**src/rtl/time_digit_converter.sv**
```systemverilog
// ---------------------------------------------------------------------------
// time_digit_converter
//
// Converts a snapshot of the time-keeping counters into four BCD digit codes
// for the 7-segment decoders. Two fields are picked by mode, saturated to 99,
// and run through two parallel shift-add-3 (double-dabble) engines, one step
// per clock. The result is registered onto d3..d0 with a one-cycle out_valid.
//
// Parameters
//   FIELD_W   width of each time field input (4..7, default 7)
//
// Ports
//   clk        system clock, rising edge
//   rst_n      synchronous active-low reset
//   in_valid   request to convert hour/min/sec under the given mode
//   in_ready   high while idle; a request is taken when both are high
//   mode       0 = HH:MM, 1 = 00:SS, 2 = MM:SS, 3 = same as 0
//   hour/min/sec  unsigned binary time fields
//   out_valid  one-cycle strobe, d3..d0 and ovf were just updated
//   d3, d2     high/low digit of the left field (0..9, 16 = blank)
//   d1, d0     high/low digit of the right field (0..9)
//   ovf        a selected field exceeded 99 in the last conversion
//
// Build option
//   TIME_DIGIT_BLANK_EN  when defined, leading zeros of the left field are
//                        blanked (code 16) as the outputs load.
// ---------------------------------------------------------------------------
module time_digit_converter #(
  parameter int FIELD_W = 7
) (
  input  logic               clk,
  input  logic               rst_n,
  input  logic               in_valid,
  output logic               in_ready,
  input  logic [1:0]         mode,
  input  logic [FIELD_W-1:0] hour,
  input  logic [FIELD_W-1:0] min,
  input  logic [FIELD_W-1:0] sec,
  output logic               out_valid,
  output logic [4:0]         d3,
  output logic [4:0]         d2,
  output logic [4:0]         d1,
  output logic [4:0]         d0,
  output logic               ovf
);

  localparam logic [1:0] S_IDLE = 2'd0;
  localparam logic [1:0] S_CONV = 2'd1;
  localparam logic [1:0] S_DONE = 2'd2;

  localparam logic [2:0] LAST_STEP = 3'(FIELD_W - 1);
  localparam logic [7:0] SAT_MAX   = 8'd99;
  localparam logic [4:0] BLANK     = 5'd16;

  // Largest representable two-digit value; only reachable when FIELD_W = 7.
  function automatic logic over_range(input logic [FIELD_W-1:0] v);
    return (8'(v) > SAT_MAX);
  endfunction

  function automatic logic [FIELD_W-1:0] sat_field(input logic [FIELD_W-1:0] v);
    if (over_range(v)) begin
      return SAT_MAX[FIELD_W-1:0];
    end
    return v;
  endfunction

  // Double-dabble correction: any nibble of 5 or more would overflow past 9
  // after the next doubling, so pre-add 3 to carry into the next decade.
  function automatic logic [7:0] add3(input logic [7:0] b);
    logic [3:0] hi;
    logic [3:0] lo;
    hi = b[7:4];
    lo = b[3:0];
    if (hi >= 4'd5) hi = hi + 4'd3;
    if (lo >= 4'd5) lo = lo + 4'd3;
    return {hi, lo};
  endfunction

  logic [1:0]         state;
  logic [2:0]         step;

  logic [FIELD_W-1:0] left_bin;
  logic [FIELD_W-1:0] right_bin;
  logic [7:0]         left_bcd;
  logic [7:0]         right_bcd;
  logic               ovf_flag;
`ifdef TIME_DIGIT_BLANK_EN
  logic [1:0]         mode_r;
`endif

  logic [FIELD_W-1:0] left_sel;
  logic [FIELD_W-1:0] right_sel;
  logic [FIELD_W+7:0] left_shift;
  logic [FIELD_W+7:0] right_shift;
  logic [4:0]         nd3;
  logic [4:0]         nd2;
  logic [4:0]         nd1;
  logic [4:0]         nd0;

  assign in_ready = (state == S_IDLE);

  // Field selection by mode; mode 3 falls into the HH:MM default.
  always_comb begin
    left_sel  = hour;
    right_sel = min;
    case (mode)
      2'd1: begin
        left_sel  = '0;
        right_sel = sec;
      end
      2'd2: begin
        left_sel  = min;
        right_sel = sec;
      end
      default: begin
        left_sel  = hour;
        right_sel = min;
      end
    endcase
  end

  // One double-dabble step: correct the BCD nibbles, then shift the
  // combined {bcd, bin} register left so the next binary MSB enters.
  always_comb begin
    left_shift  = {add3(left_bcd),  left_bin}  << 1;
    right_shift = {add3(right_bcd), right_bin} << 1;
  end

  // Digit codes presented at load time, with optional leading-zero blanking.
  always_comb begin
    nd3 = {1'b0, left_bcd[7:4]};
    nd2 = {1'b0, left_bcd[3:0]};
    nd1 = {1'b0, right_bcd[7:4]};
    nd0 = {1'b0, right_bcd[3:0]};
`ifdef TIME_DIGIT_BLANK_EN
    if (mode_r == 2'd1) begin
      nd3 = BLANK;
      nd2 = BLANK;
    end else if (left_bcd[7:4] == 4'd0) begin
      nd3 = BLANK;
    end
`endif
  end

  // Control: state, step counter, and the registered outputs.
  always_ff @(posedge clk) begin
    if (!rst_n) begin
      state     <= S_IDLE;
      step      <= '0;
      out_valid <= 1'b0;
      d3        <= '0;
      d2        <= '0;
      d1        <= '0;
      d0        <= '0;
      ovf       <= 1'b0;
    end else begin
      out_valid <= 1'b0;
      case (state)
        S_IDLE: begin
          if (in_valid) begin
            state <= S_CONV;
            step  <= '0;
          end
        end
        S_CONV: begin
          if (step == LAST_STEP) begin
            state <= S_DONE;
          end else begin
            step <= step + 3'd1;
          end
        end
        S_DONE: begin
          d3        <= nd3;
          d2        <= nd2;
          d1        <= nd1;
          d0        <= nd0;
          ovf       <= ovf_flag;
          out_valid <= 1'b1;
          state     <= S_IDLE;
        end
        default: begin
          state <= S_IDLE;
        end
      endcase
    end
  end

  // Datapath: capture on accept, shift while converting.
  always_ff @(posedge clk) begin
    if (state == S_IDLE && in_valid) begin
      left_bin  <= sat_field(left_sel);
      right_bin <= sat_field(right_sel);
      left_bcd  <= '0;
      right_bcd <= '0;
      ovf_flag  <= over_range(left_sel) | over_range(right_sel);
`ifdef TIME_DIGIT_BLANK_EN
      mode_r    <= mode;
`endif
    end else if (state == S_CONV) begin
      left_bcd  <= left_shift[FIELD_W+7:FIELD_W];
      left_bin  <= left_shift[FIELD_W-1:0];
      right_bcd <= right_shift[FIELD_W+7:FIELD_W];
      right_bin <= right_shift[FIELD_W-1:0];
    end
  end

endmodule

```
**config.mk**
```make
export PLATFORM = asap7
export DESIGN_NAME = time_digit_converter
export DESIGN_NICKNAME = d
export VERILOG_FILES = /design/src/rtl/time_digit_converter.sv
export SDC_FILE = /design/constraint.sdc
export NUM_CORES = 1
export LEC_CHECK = 0
export BUFFER_PORTS_ARGS = -buffer_cell BUFx3_ASAP7_75t_R
export CORE_MARGIN = 2
export CORE_UTILIZATION = 43
export CORNER = BC
export DETAILED_ROUTE_END_ITERATION = 8
export PLACE_DENSITY = 0.69
export SETUP_SLACK_MARGIN = 5.0
export SLEW_MARGIN = 20
export SYNTH_ARGS = -nofsm -noshare
export SYNTH_HDL_FRONTEND = slang
export SYNTH_SLANG_ARGS = --single-unit
```
**constraint.sdc**
```tcl
# times in ps, capacitances in fF
create_clock -name clk -period 290 [get_ports clk]
set_clock_uncertainty 5 [all_clocks]
set_input_delay 29 -clock clk [delete_from_list [all_inputs] [get_ports clk]]
set_output_delay 29 -clock clk [all_outputs]
set_load 2 [all_outputs]
```
**asap7_excerpts/config.mk**
```make
# From asap7/config.mk (excerpt)
# A value set with ?= is a default, which the design's own settings replace.
export DONT_USE_CELLS          = *x1p*_ASAP7* *xp*_ASAP7*
export DONT_USE_CELLS          += SDF* ICG*
export IO_PLACER_H             ?= M4
export IO_PLACER_V             ?= M5
export PLACE_DENSITY ?= 0.60
export MIN_ROUTING_LAYER       ?= M2
export MIN_CLK_ROUTING_LAYER   ?= M4
export MAX_ROUTING_LAYER       ?= M7
```
**asap7_excerpts/tech.lef**
```lef
# From asap7/lef/asap7_tech_1x_201209.lef (excerpt)
LAYER M1
  TYPE ROUTING ;
  DIRECTION VERTICAL ;
  PITCH 0.036 ;
  WIDTH 0.018 ;
END M1
LAYER M2
  TYPE ROUTING ;
  DIRECTION HORIZONTAL ;
  WIDTH 0.018 ;
  PITCH 0.045 0.036 ;
END M2
LAYER M3
  TYPE ROUTING ;
  DIRECTION VERTICAL ;
  PITCH 0.036 ;
  WIDTH 0.018 ;
END M3
LAYER M4
  TYPE ROUTING ;
  DIRECTION HORIZONTAL ;
  PITCH 0.048 ;
  WIDTH 0.024 ;
END M4
LAYER M5
  TYPE ROUTING ;
  DIRECTION VERTICAL ;
  PITCH 0.048 ;
  WIDTH 0.024 ;
END M5
LAYER M6
  TYPE ROUTING ;
  DIRECTION HORIZONTAL ;
  PITCH 0.064 ;
  WIDTH 0.032 ;
END M6
LAYER M7
  TYPE ROUTING ;
  DIRECTION VERTICAL ;
  PITCH 0.064 ;
  WIDTH 0.032 ;
  TYPE ROUTING ;
  DIRECTION VERTICAL ;
END M7
# From asap7/lef/asap7sc7p5t_28_R_1x_220121a.lef (excerpt)
SITE asap7sc7p5t
  CLASS CORE ;
  SIZE 0.054 BY 0.270 ;
END asap7sc7p5t
```
**asap7_excerpts/setRC.tcl**
```tcl
# From asap7/setRC.tcl (excerpt)
# Resistance in kohm and capacitance in fF, per um of wire. Final timing uses extracted values instead.
set_layer_rc -layer M2 -resistance 4.62311E-02 -capacitance 1.84542E-01
set_layer_rc -layer M3 -resistance 3.63251E-02 -capacitance 1.53955E-01
set_layer_rc -layer M4 -resistance 2.03083E-02 -capacitance 1.89434E-01
set_layer_rc -layer M5 -resistance 1.93005E-02 -capacitance 1.71593E-01
set_layer_rc -layer M6 -resistance 1.18619E-02 -capacitance 1.76146E-01
set_layer_rc -layer M7 -resistance 1.25311E-02 -capacitance 1.47030E-01
set_wire_rc -signal -resistance 3.23151E-02 -capacitance 1.73323E-01
set_wire_rc -clock -resistance 5.13971E-02 -capacitance 1.44549E-01
```
**asap7_excerpts/cells.lib**
```liberty
/* Parts of the Liberty data used for synthesis and timing (excerpt, values as in the source). It
   holds, for a selection of cell families, the type with the most total area after synthesis (run
   1). It also covers part of the worst setup path after layout (run 1). Some of that path's arcs
   have their delay table, in full. All files have the units and conditions of the first. Other
   cells, attributes and tables are omitted. */
/* asap7/lib/NLDM/asap7sc7p5t_AO_RVT_FF_nldm_211120.lib.gz */
library (asap7sc7p5t_AO_RVT_FF_nldm_211120) {
  delay_model : table_lookup;
  capacitive_load_unit (1,ff);
  leakage_power_unit : "1pW";
  time_unit : "1ps";
  voltage_unit : "1V";
  nom_temperature : 0;
  nom_voltage : 0.77;
  operating_conditions (PVT_0P77V_0C) {
    process : 1;
    temperature : 0;
    voltage : 0.77;
  }
  cell (AO21x1_ASAP7_75t_R) {
    area : 0.08748;
    leakage_power () {
      value : 82.0151;
    }
    pin (Y) {
      direction : output;
      function : "(A1 * A2) + (B)";
    }
    pin (A1) {
      direction : input;
      capacitance : 0.620008;
    }
    pin (A2) {
      direction : input;
      capacitance : 0.634173;
    }
    pin (B) {
      direction : input;
      capacitance : 0.634463;
    }
  }
}
/* asap7/lib/NLDM/asap7sc7p5t_OA_RVT_FF_nldm_211120.lib.gz */
library (asap7sc7p5t_OA_RVT_FF_nldm_211120) {
  cell (OA211x2_ASAP7_75t_R) {
    area : 0.11664;
    leakage_power () {
      value : 109.87;
    }
    pin (Y) {
      direction : output;
      function : "(A1 * B * C) + (A2 * B * C)";
    }
    pin (A1) {
      direction : input;
      capacitance : 0.541166;
    }
    pin (A2) {
      direction : input;
      capacitance : 0.570419;
    }
    pin (B) {
      direction : input;
      capacitance : 0.437017;
    }
    pin (C) {
      direction : input;
      capacitance : 0.447261;
    }
  }
}
/* asap7/lib/NLDM/asap7sc7p5t_SIMPLE_RVT_FF_nldm_211120.lib.gz */
library (asap7sc7p5t_SIMPLE_RVT_FF_nldm_250407) {
  lu_table_template (delay_template_7x7) {
    variable_1 : input_net_transition;
    variable_2 : total_output_net_capacitance;
  }
  cell (AND2x2_ASAP7_75t_R) {
    area : 0.08748;
    pin (Y) {
      direction : output;
      function : "(A * B)";
      timing () {
        related_pin : "A";
        timing_sense : positive_unate;
        timing_type : combinational;
        cell_fall (delay_template_7x7) {
          index_1 ("5, 10, 20, 40, 80, 160, 320");
          index_2 ("1.44, 2.88, 5.76, 11.52, 23.04, 46.08, 92.16");
          values ( \
            "14.7889, 17.0451, 20.8803, 27.86, 41.3652, 68.1907, 121.715", \
            "16.4898, 18.7461, 22.5859, 29.5735, 43.0813, 69.8785, 123.438", \
            "19.8157, 22.0731, 25.917, 32.9184, 46.4411, 73.2667, 126.787", \
            "25.0816, 27.4386, 31.3662, 38.4146, 51.9648, 78.7589, 132.277", \
            "32.54, 35.0937, 39.1746, 46.3279, 59.9448, 86.7175, 140.217", \
            "43.3031, 46.1448, 50.5439, 57.8752, 71.442, 98.2539, 151.8", \
            "59.4116, 62.6412, 67.507, 75.2738, 89.032, 115.719, 169.205" \
          );
        }
      }
    }
    pin (A) {
      direction : input;
      capacitance : 0.565527;
    }
    pin (B) {
      direction : input;
      capacitance : 0.577011;
    }
  }
  cell (NOR2x1_ASAP7_75t_R) {
    area : 0.08748;
    pin (Y) {
      direction : output;
      function : "(!A * !B)";
      timing () {
        related_pin : "A";
        timing_sense : negative_unate;
        timing_type : combinational;
        cell_fall (delay_template_7x7) {
          index_1 ("5, 10, 20, 40, 80, 160, 320");
          index_2 ("0.72, 1.44, 2.88, 5.76, 11.52, 23.04, 46.08");
          values ( \
            "6.96654, 8.75091, 12.1944, 18.948, 32.341, 59.0431, 112.399", \
            "8.47459, 10.2766, 13.7406, 20.5226, 33.9263, 60.629, 113.963", \
            "10.7685, 13.0528, 16.8839, 23.7075, 37.1277, 63.8568, 117.242", \
            "13.8616, 16.8677, 21.8466, 29.9675, 43.6113, 70.3589, 123.718", \
            "18.0619, 21.9238, 28.4973, 39.1519, 55.9191, 83.3349, 136.721", \
            "23.8376, 28.8276, 37.3514, 51.4132, 73.4674, 107.691, 162.808", \
            "31.9482, 38.4618, 49.5851, 67.7862, 96.8577, 141.957, 211.3" \
          );
        }
      }
    }
    pin (A) {
      direction : input;
      capacitance : 1.08944;
    }
    pin (B) {
      direction : input;
      capacitance : 1.10419;
    }
  }
}
/* asap7/lib/NLDM/asap7sc7p5t_SEQ_RVT_FF_nldm_220123.lib */
library (asap7sc7p5t_SEQ_RVT_FF_nldm_220123) {
  cell (DFFHQNx1_ASAP7_75t_R) {
    area : 0.2916;
    leakage_power () {
      value : 150.698;
    }
    pin (QN) {
      direction : output;
      function : "IQN";
    }
    pin (CLK) {
      direction : input;
      capacitance : 0.52201;
    }
    pin (D) {
      direction : input;
      capacitance : 0.62135;
    }
    ff (IQN,IQNN) {
      clocked_on : "CLK";
      next_state : "!D";
    }
  }
}
```
## Use of the excerpt's cells after synthesis (run 1)

Instances and area:

| library cell | number | area of all instances (um^2) |
|---|---|---|
| DFFHQNx1 | 54 | 15.746 |
| AO21x1 | 32 | 2.799 |
| OA211x2 | 22 | 2.566 |
| AND2x2 | 22 | 1.925 |
| NOR2x1 | 6 | 0.525 |
| types not in the excerpt (25) | 185 | 17.656 |
| total | 321 | 41.218 |

## Worst setup path after layout (run 1), arc by arc

With extracted wires. A load is pins plus wire; the timer also models wire resistance, so a delay can differ from the table's value at that load.

- Path kind: register to register
- Clock arrival at the launching flip-flop: 40.3 ps

Arc by arc:

| library cell | pins | transitions | wire delay to the input (ps) | input slew (ps) | fanout | load capacitance (fF) | cell delay (ps) | arrival at the output (ps) |
|---|---|---|---|---|---|---|---|---|
| DFFHQNx1 | CLK -> QN | rise -> fall | 0.0 | 32.0 | 8 | 5.96 | 57.3 | 97.6 |
| AND2x2 | A -> Y | fall -> fall | 0.6 | 40.4 | 2 | 1.93 | 25.9 | 124.1 |
| NAND2x1 | B -> Y | fall -> rise | 0.1 | 9.5 | 1 | 0.88 | 8.1 | 132.4 |
| BUFx3 | A -> Y | rise -> rise | 0.1 | 10.4 | 12 | 12.46 | 23.1 | 155.5 |
| AND2x2 | B -> Y | rise -> rise | 2.1 | 30.1 | 16 | 16.05 | 39.6 | 197.2 |
| NOR2x1 | A -> Y | rise -> fall | 4.2 | 56.3 | 1 | 1.15 | 17.5 | 219.0 |
| OAI21x1 | A2 -> Y | fall -> rise | 0.1 | 19.2 | 1 | 0.74 | 10.5 | 229.6 |

- Data arrival time: 229.6 ps
- Required time: 316.0 ps
- Path slack: 86.3 ps

==> impl_results.md, run 1 <==
- CP delay by family, top: simple AND/OR/NAND/NOR gates
- Placement Cell Area: 45.24 um2
- Sink Count: 54
- CTS tree: done
- DR pass1 iterations: 4
- Die height: 13.79 um
- WP data required: 316 ps
- Synth Warn #: 1
- I/O Pins: 49
- Vias per cell: 6.540
- Crit-path most repeated cell: AND2x2
- Worst Setup End Kind: flop
- Peak supply drop: 3.219 mV
- Vias: 2760
- GRT Residual Overflow: 0
- Hpwl dp: 588.2 um
- Hold Path Class: in -> reg
- WS Path Type: reg -> reg
- RD Place Congestion: 0.5313
- Slowest stage delay, CP: 57 ps
- Flop2flop setup slack: 86 ps
- Worst Path Buf+Inv: 1
- Vias in the first global route: 2588
- Number of routed nets with antenna violations: 0
- Unique cell type count in the Yosys netlist: 30
- N_diodes: 0
- DRC viols: 0
- Worst R2R Start: state[0]
- Site Rows: 35
- Initial Util: 44.87%
- Crit-path cells: AND2x2, NAND2x1, BUFx3, AND2x2, NOR2x1, OAI21x1
- Die area: 190.2 um2
- R2R cell count: 6
- Clk pin slew, worst setup/hold paths: 34 ps
- First-pass GRT wire length: 1.256 mm
- Startpoint Class: flop
- CTS-repair resized insts: 0
- Commonest non-fill, non-tap cell in the layout: DFFHQNx1
- Syn Std Cell Area: 41.22 um2
- Root Driver: BUFx2
- Total power: 617.0 uW
- Fin util: 50.02%
- Slew Limit Fails: 0
- Setup tns final: 0 ps
- Yosys top cell by area: DFFHQNx1
- R2R Path End: right_bcd[3]
- Final WL: 754 um
- Least-Margin Pin Slew: 85.37 ps
- Cell count after synthesis: 321
- Fmax: 4.910 GHz
- Hold path start: rst_n
- Core ar.: 91.85 um2
- Die X-Extent: 13.79 um
- GRT Total Usage: 4.857%
- Crit share post-route: 70.24%
- Hold path depth: 2
- Max FO, Critical Path: 16
- # setup viols final: 0
- Htree depth: 2
- Initial drt markers: 71
- Slew HR: 73.32%
- Worst hold endpoint: step[1]
- Most frequent cells in the layout: DFFHQNx1 (54), BUFx3 (47), INVx1 (33), AO21x1 (32), NAND2x1 (25)
- Synth area leaders: DFFHQNx1 (38%), AO21x1 (6.8%), OA211x2 (6.2%)
- Longest Clk Path Bufs: 2
- CTS buffer count: 5
- Largest net degree at the start of global routing: 29
- Final Instance Area: 45.94 um2
- NumNets Final: 378
- Worst Path Arrival: 230 ps
- Seq cells post-synth: 54
- Hold Fails Final Rpt: 0
- Seq/Total Area, Yosys: 38.20%
- Total power per unit cell area: 13430 mW/mm2
- Leakage power: 0.02855 uW
- Min Tclk post-route: 203.7 ps
- Area grow syn2layout: 11.46%
- Max-cap viol count: 0
- Avg Cell Area, Syn: 0.1284 um2
- Worst-skew pair later-pin latency: 42 ps
- Status: complete, no violations
- Slowest CP cell: DFFHQNx1
- Mean routed wirelength per cell: 1.787 um
- # port buffers: 44
- RSZ-0062 raised after global routing: false
- Post-synth top area share: 38.20%
- Share of cells above drive strength 1: 33.52%
-- cell usage after synthesis, drive strengths merged --
cell     n
OA211   22
XNOR2    3
AOI22    3
OA21    10
AOI21    9
TIELO    1
OR4      1
BUF     28
AO22     5
AND2    22
INV     33
DFFHQN  54
XOR2     2
OA31     1
OAI21   10
NOR3     1
NAND2   25
AO32     4
NOR2     6
AO21    32
AOI221   7
AND4     3
OR2      2
OR3     16
OAI22    8
AND3    13
-- per-layer routing --
layer	up-vias	global-route usage, %	wire (um)
M2	1468	11.15	329
M3	113	8.921	338
M5	0	0.9230	13
M7	-	0	0
M6	0	0	0
M1	1166	-	-
M4	13	2.747	73
-- how the worst max path moves through the flow --
| stage | start | end | slack, ps | depth (start not counted) |
|---|---|---|---|---|
| after floorplan | state[1] | d3[3] | 112 | 7 |
| after CTS | state[0] | left_bcd[3] | 87 | 6 |
| final | state[0] | right_bcd[3] | 86 | 6 |
| after global routing | state[0] | right_bcd[3] | 80 | 6 |
| after global placement | state[0] | step[0] | 89 | 6 |
| after detailed placement | state[0] | step[0] | 86 | 6 |
-- per-stage QoR --
step                hold slack [ps]  instances  setup slack, ps
global route                  2.670        422            80.48
floorplan                     27.80        324            112.2
CTS                           3.094        422            87.02
detailed placement            32.01        413            86.43
global placement              32.15        413            88.65
finish                        4.668        422            86.32
-- registers in the layout, indices dropped and copies added, names as in the netlist, 2 cells and up --
name       flops
state          2
right_bin      7
d2             4
right_bcd      8
d0             4
step           3
d1             4
d3             4
left_bin       7
left_bcd       8
-- layout make-up --
class,count,area [um2]
Clock inverter,1,0.07290
Inverter,33,1.443
Sequential cell,54,15.75
Tap cell,70,2.041
Timing Repair Buffer,49,4.257
Clock buffer,6,0.4811
Fill cell,491,45.91
Tie cell,4,0.1750
Multi-Input combinational cell,205,21.72
-- logic make-up after synthesis --
logic type | synth area share (%)
other cells | 0.1061
flops | 38.20
buf+inv | 8.985
compound gates | 31.52
xor+xnor | 1.981
simple gates | 19.21
-- where the power goes --
group	switching, uW	internal (uW)	leakage, uW	total, uW
Clock	86.0	34.0	0.000353	120
Sequential	34.4	323	0.00869	357
Combinational	68.5	71.4	0.0195	140
-- timing repair --
action / in CTS / in global routing
setup buffers: 0 / 0
endpoints found under the setup margin: 0 / 0
hold buffers: 2 / 0
hold endpoints to repair: 2 / 0
No activity file was read; power rests on OpenSTA's default activity.
==> run 2, diff against run 1 <==
--- a/config.mk
+++ b/config.mk
@@ -10,7 +10,7 @@
 export CORE_UTILIZATION = 43
 export CORNER = BC
 export DETAILED_ROUTE_END_ITERATION = 8
-export PLACE_DENSITY = 0.69
+export PLACE_DENSITY = 0.71
 export SETUP_SLACK_MARGIN = 5.0
 export SLEW_MARGIN = 20
 export SYNTH_ARGS = -nofsm -noshare
==> constraint.sdc (replaced) <==
# times in ps, capacitances in fF
create_clock -name clk -period 160 [get_ports clk]
set_clock_uncertainty 5 [all_clocks]
set_input_delay 16 -clock clk [delete_from_list [all_inputs] [get_ports clk]]
set_output_delay 16 -clock clk [all_outputs]
set_load 2 [all_outputs]
==> run 2 against run 1 <==
Against the previous run:
- total power is 95% higher
- setup slack worse by 83 ps
- final area is 9.1% higher
- via count is 5.5% higher
- register-to-register slack worse by 83 ps
- worst hold slack worse by 1.4 ps
- critical path type unchanged
- largest cell class unchanged
==> impl_results.md, run 2 (synthesis results as in run 1) <==
- Area grow syn2layout: 21.61%
- Root Driver: BUFx2
- NumNets Final: 412 (+9.0%)
- GRT Residual Overflow: 0 (unchanged)
- Share of cells above drive strength 1: 41.86% (+8.3 points)
- Commonest non-fill, non-tap cell in the layout: BUFx3
- Fmax: 6.375 GHz (+30%)
- Vias: 2911 (+5.5%)
- Mean routed wirelength per cell: 1.718 um (-3.9%)
- Final Instance Area: 50.13 um2 (+9.1%)
- Initial Util: 44.87% (unchanged)
- Die area: 190.2 um2 (unchanged)
- GRT Total Usage: 4.925% (+0.068 points)
- # port buffers: 44 (unchanged)
- Leakage power: 0.03308 uW (+16%)
- Die X-Extent: 13.79 um (unchanged)
- Vias in the first global route: 2704 (+4.5%)
- Fin util: 54.57% (+4.6 points)
- First-pass GRT wire length: 1.283 mm (+2.1%)
- WS Path Type: reg -> reg
- Clk pin slew, worst setup/hold paths: 34 ps (about the same)
- RD Place Congestion: 0.5395 (+1.5%)
- Crit share post-route: 98.04% (+28 points)
- Min Tclk post-route: 156.9 ps (-46.82 ps)
- Placement Cell Area: 47.40 um2 (+4.8%)
- CTS buffer count: 5 (unchanged)
- Largest net degree at the start of global routing: 24 (-17%)
- Final WL: 785 um (+4.1%)
- DR pass1 iterations: 4 (unchanged)
- CTS tree: done
- Site Rows: 35 (unchanged)
- Hold Fails Final Rpt: 0 (unchanged)
- RSZ-0062 raised after global routing: true
- Crit path launch: state[0]
- Largest registers: left_bcd x8, right_bcd x8
- Status: complete, no violations
- # setup viols final: 0 (unchanged)
- R2R Path End: step[2]
- Slew HR: 83.20% (+9.9 points)
- WP data required: 192 ps (-124 ps)
- Number of routed nets with antenna violations: 0 (unchanged)
- Multi-input combinational cell area: 22.25 um2 (+2.4%)
- Htree depth: 2 (unchanged)
- Total power per unit cell area: 23990 mW/mm2 (+79%)
- Die height: 13.79 um (unchanged)
- Worst R2R Start: state[0]
- Longest Clk Path Bufs: 2 (unchanged)
- DRC viols: 0 (unchanged)
- Max-cap viol count: 0 (unchanged)
- R2R cell count: 5 (-1)
- Peak supply drop: 7.321 mV (+130%)
- Worst Setup End Kind: flop
- Startpoint Class: flop
- Least-Margin Pin Slew: 53.77 ps (-31.60 ps)
- Initial drt markers: 106 (+49%)
- Worst-skew pair later-pin latency: 43 ps (about the same)
- Final-layout fill cell count: 514 (+4.7%)
- CP Capture Point: step[2]
- Flop2flop setup slack: 3 ps (-83 ps)
- I/O Pins: 49 (unchanged)
- Max FO, Critical Path: 4 (-12)
- Hpwl dp: 600.7 um (+2.1%)
- Sink Count: 54 (unchanged)
- N_diodes: 0 (unchanged)
- Worst Path Arrival: 189 ps (-41 ps)
- Slew Limit Fails: 0 (unchanged)
- Most frequent cells in the layout: BUFx3 (56), DFFHQNx1 (53), INVx1 (31), AO21x1 (31), BUFx2 (23)
- Hold Path Class: in -> reg
- Sequential cell area: 15.76 um2 (about the same)
- Core ar.: 91.85 um2 (unchanged)
- Vias per cell: 6.370 (-2.6%)
-- run 2: changes by cell type in the layout (fill, tap and decap cells not counted), moves of 2 or more --
| cell | change |
|---|---|
| BUFx2 | +16 |
| BUFx6f | +10 |
| BUFx3 | +9 |
| AND2x2 | -4 |
| NAND2x1 | -4 |
| NAND2x2 | +4 |
| AND2x4 | +3 |
| INVx1 | -2 |
-- run 2: worst max-delay path, cell delays in order, from the launching register on --
cell      delay, ps
DFFHQNx2         55
INVx3            14
NAND2x2          11
OR3x1            24
XOR2x2           25
AND3x1           17
-- run 2: stage by stage --
step / total power (uW) / setup TNS [ps] / hold slack [ps] / setup WS, ps / cells
after CTS: 1200 / 0 / 2.590 / 2.727 / 455
final: 1202 / 0 / 3.240 / 3.139 / 457
after detailed placement: 942.8 / 0 / 28.61 / 0.3439 / 431
after floorplan: 896.8 / 0 / 14.80 / 2.420 / 324
after global routing: 1238 / -0.6651 / 2.274 / -0.6651 / 457
after global placement: 939.0 / 0 / 28.30 / 2.911 / 431
-- run 2: layer usage --
metal | vias to the layer above | track usage (%) | wire (um)
M6 | 0 | 0 | 0
M5 | 0 | 0.9020 | 10
M4 | 14 | 2.563 | 67
M7 | - | 0 | 0
M2 | 1558 | 11.10 | 336
M1 | 1235 | - | -
M3 | 104 | 9.419 | 369
-- run 2: worst min path at each step --
stage,from,cells after the start,endpoint
after floorplan,hour[0],2,left_bin[0]
final,rst_n,3,step[1]
after global placement,hour[0],3,left_bin[0]
after global routing,rst_n,3,step[2]
after CTS,rst_n,3,step[1]
after detailed placement,hour[0],3,left_bin[0]
-- run 2: cell type report --
| cell class | count | area share [%] |
|---|---|---|
| repair buffers | 83 | 15.15 |
| flip-flops and latches | 54 | 31.44 |
| multi-input cells | 205 | 44.39 |
| well taps | 70 | 4.072 |
| inverters | 33 | 3.025 |
| clock buffers | 8 | 1.571 |
| tie cells | 4 | 0.3490 |
-- run 2: what timing repair did --
action	CTS	global route
resized for setup	2	14
gates cloned	0	2
hold buffers	15	0
endpoints found under the hold margin	18	0
setup buffers	1	0
pin swaps	1	20
setup endpoints to repair	11	30
-- run 2: report_power, final --
| part | leakage [uW] | switching (uW) | total [uW] | internal, uW |
|---|---|---|---|---|
| clock network | 0.000576 | 156 | 264 | 108 |
| logic | 0.0238 | 134 | 290 | 156 |
| registers | 0.00873 | 63.3 | 648 | 585 |
| total | 0.0331 | 353 | 1200 | 850 |
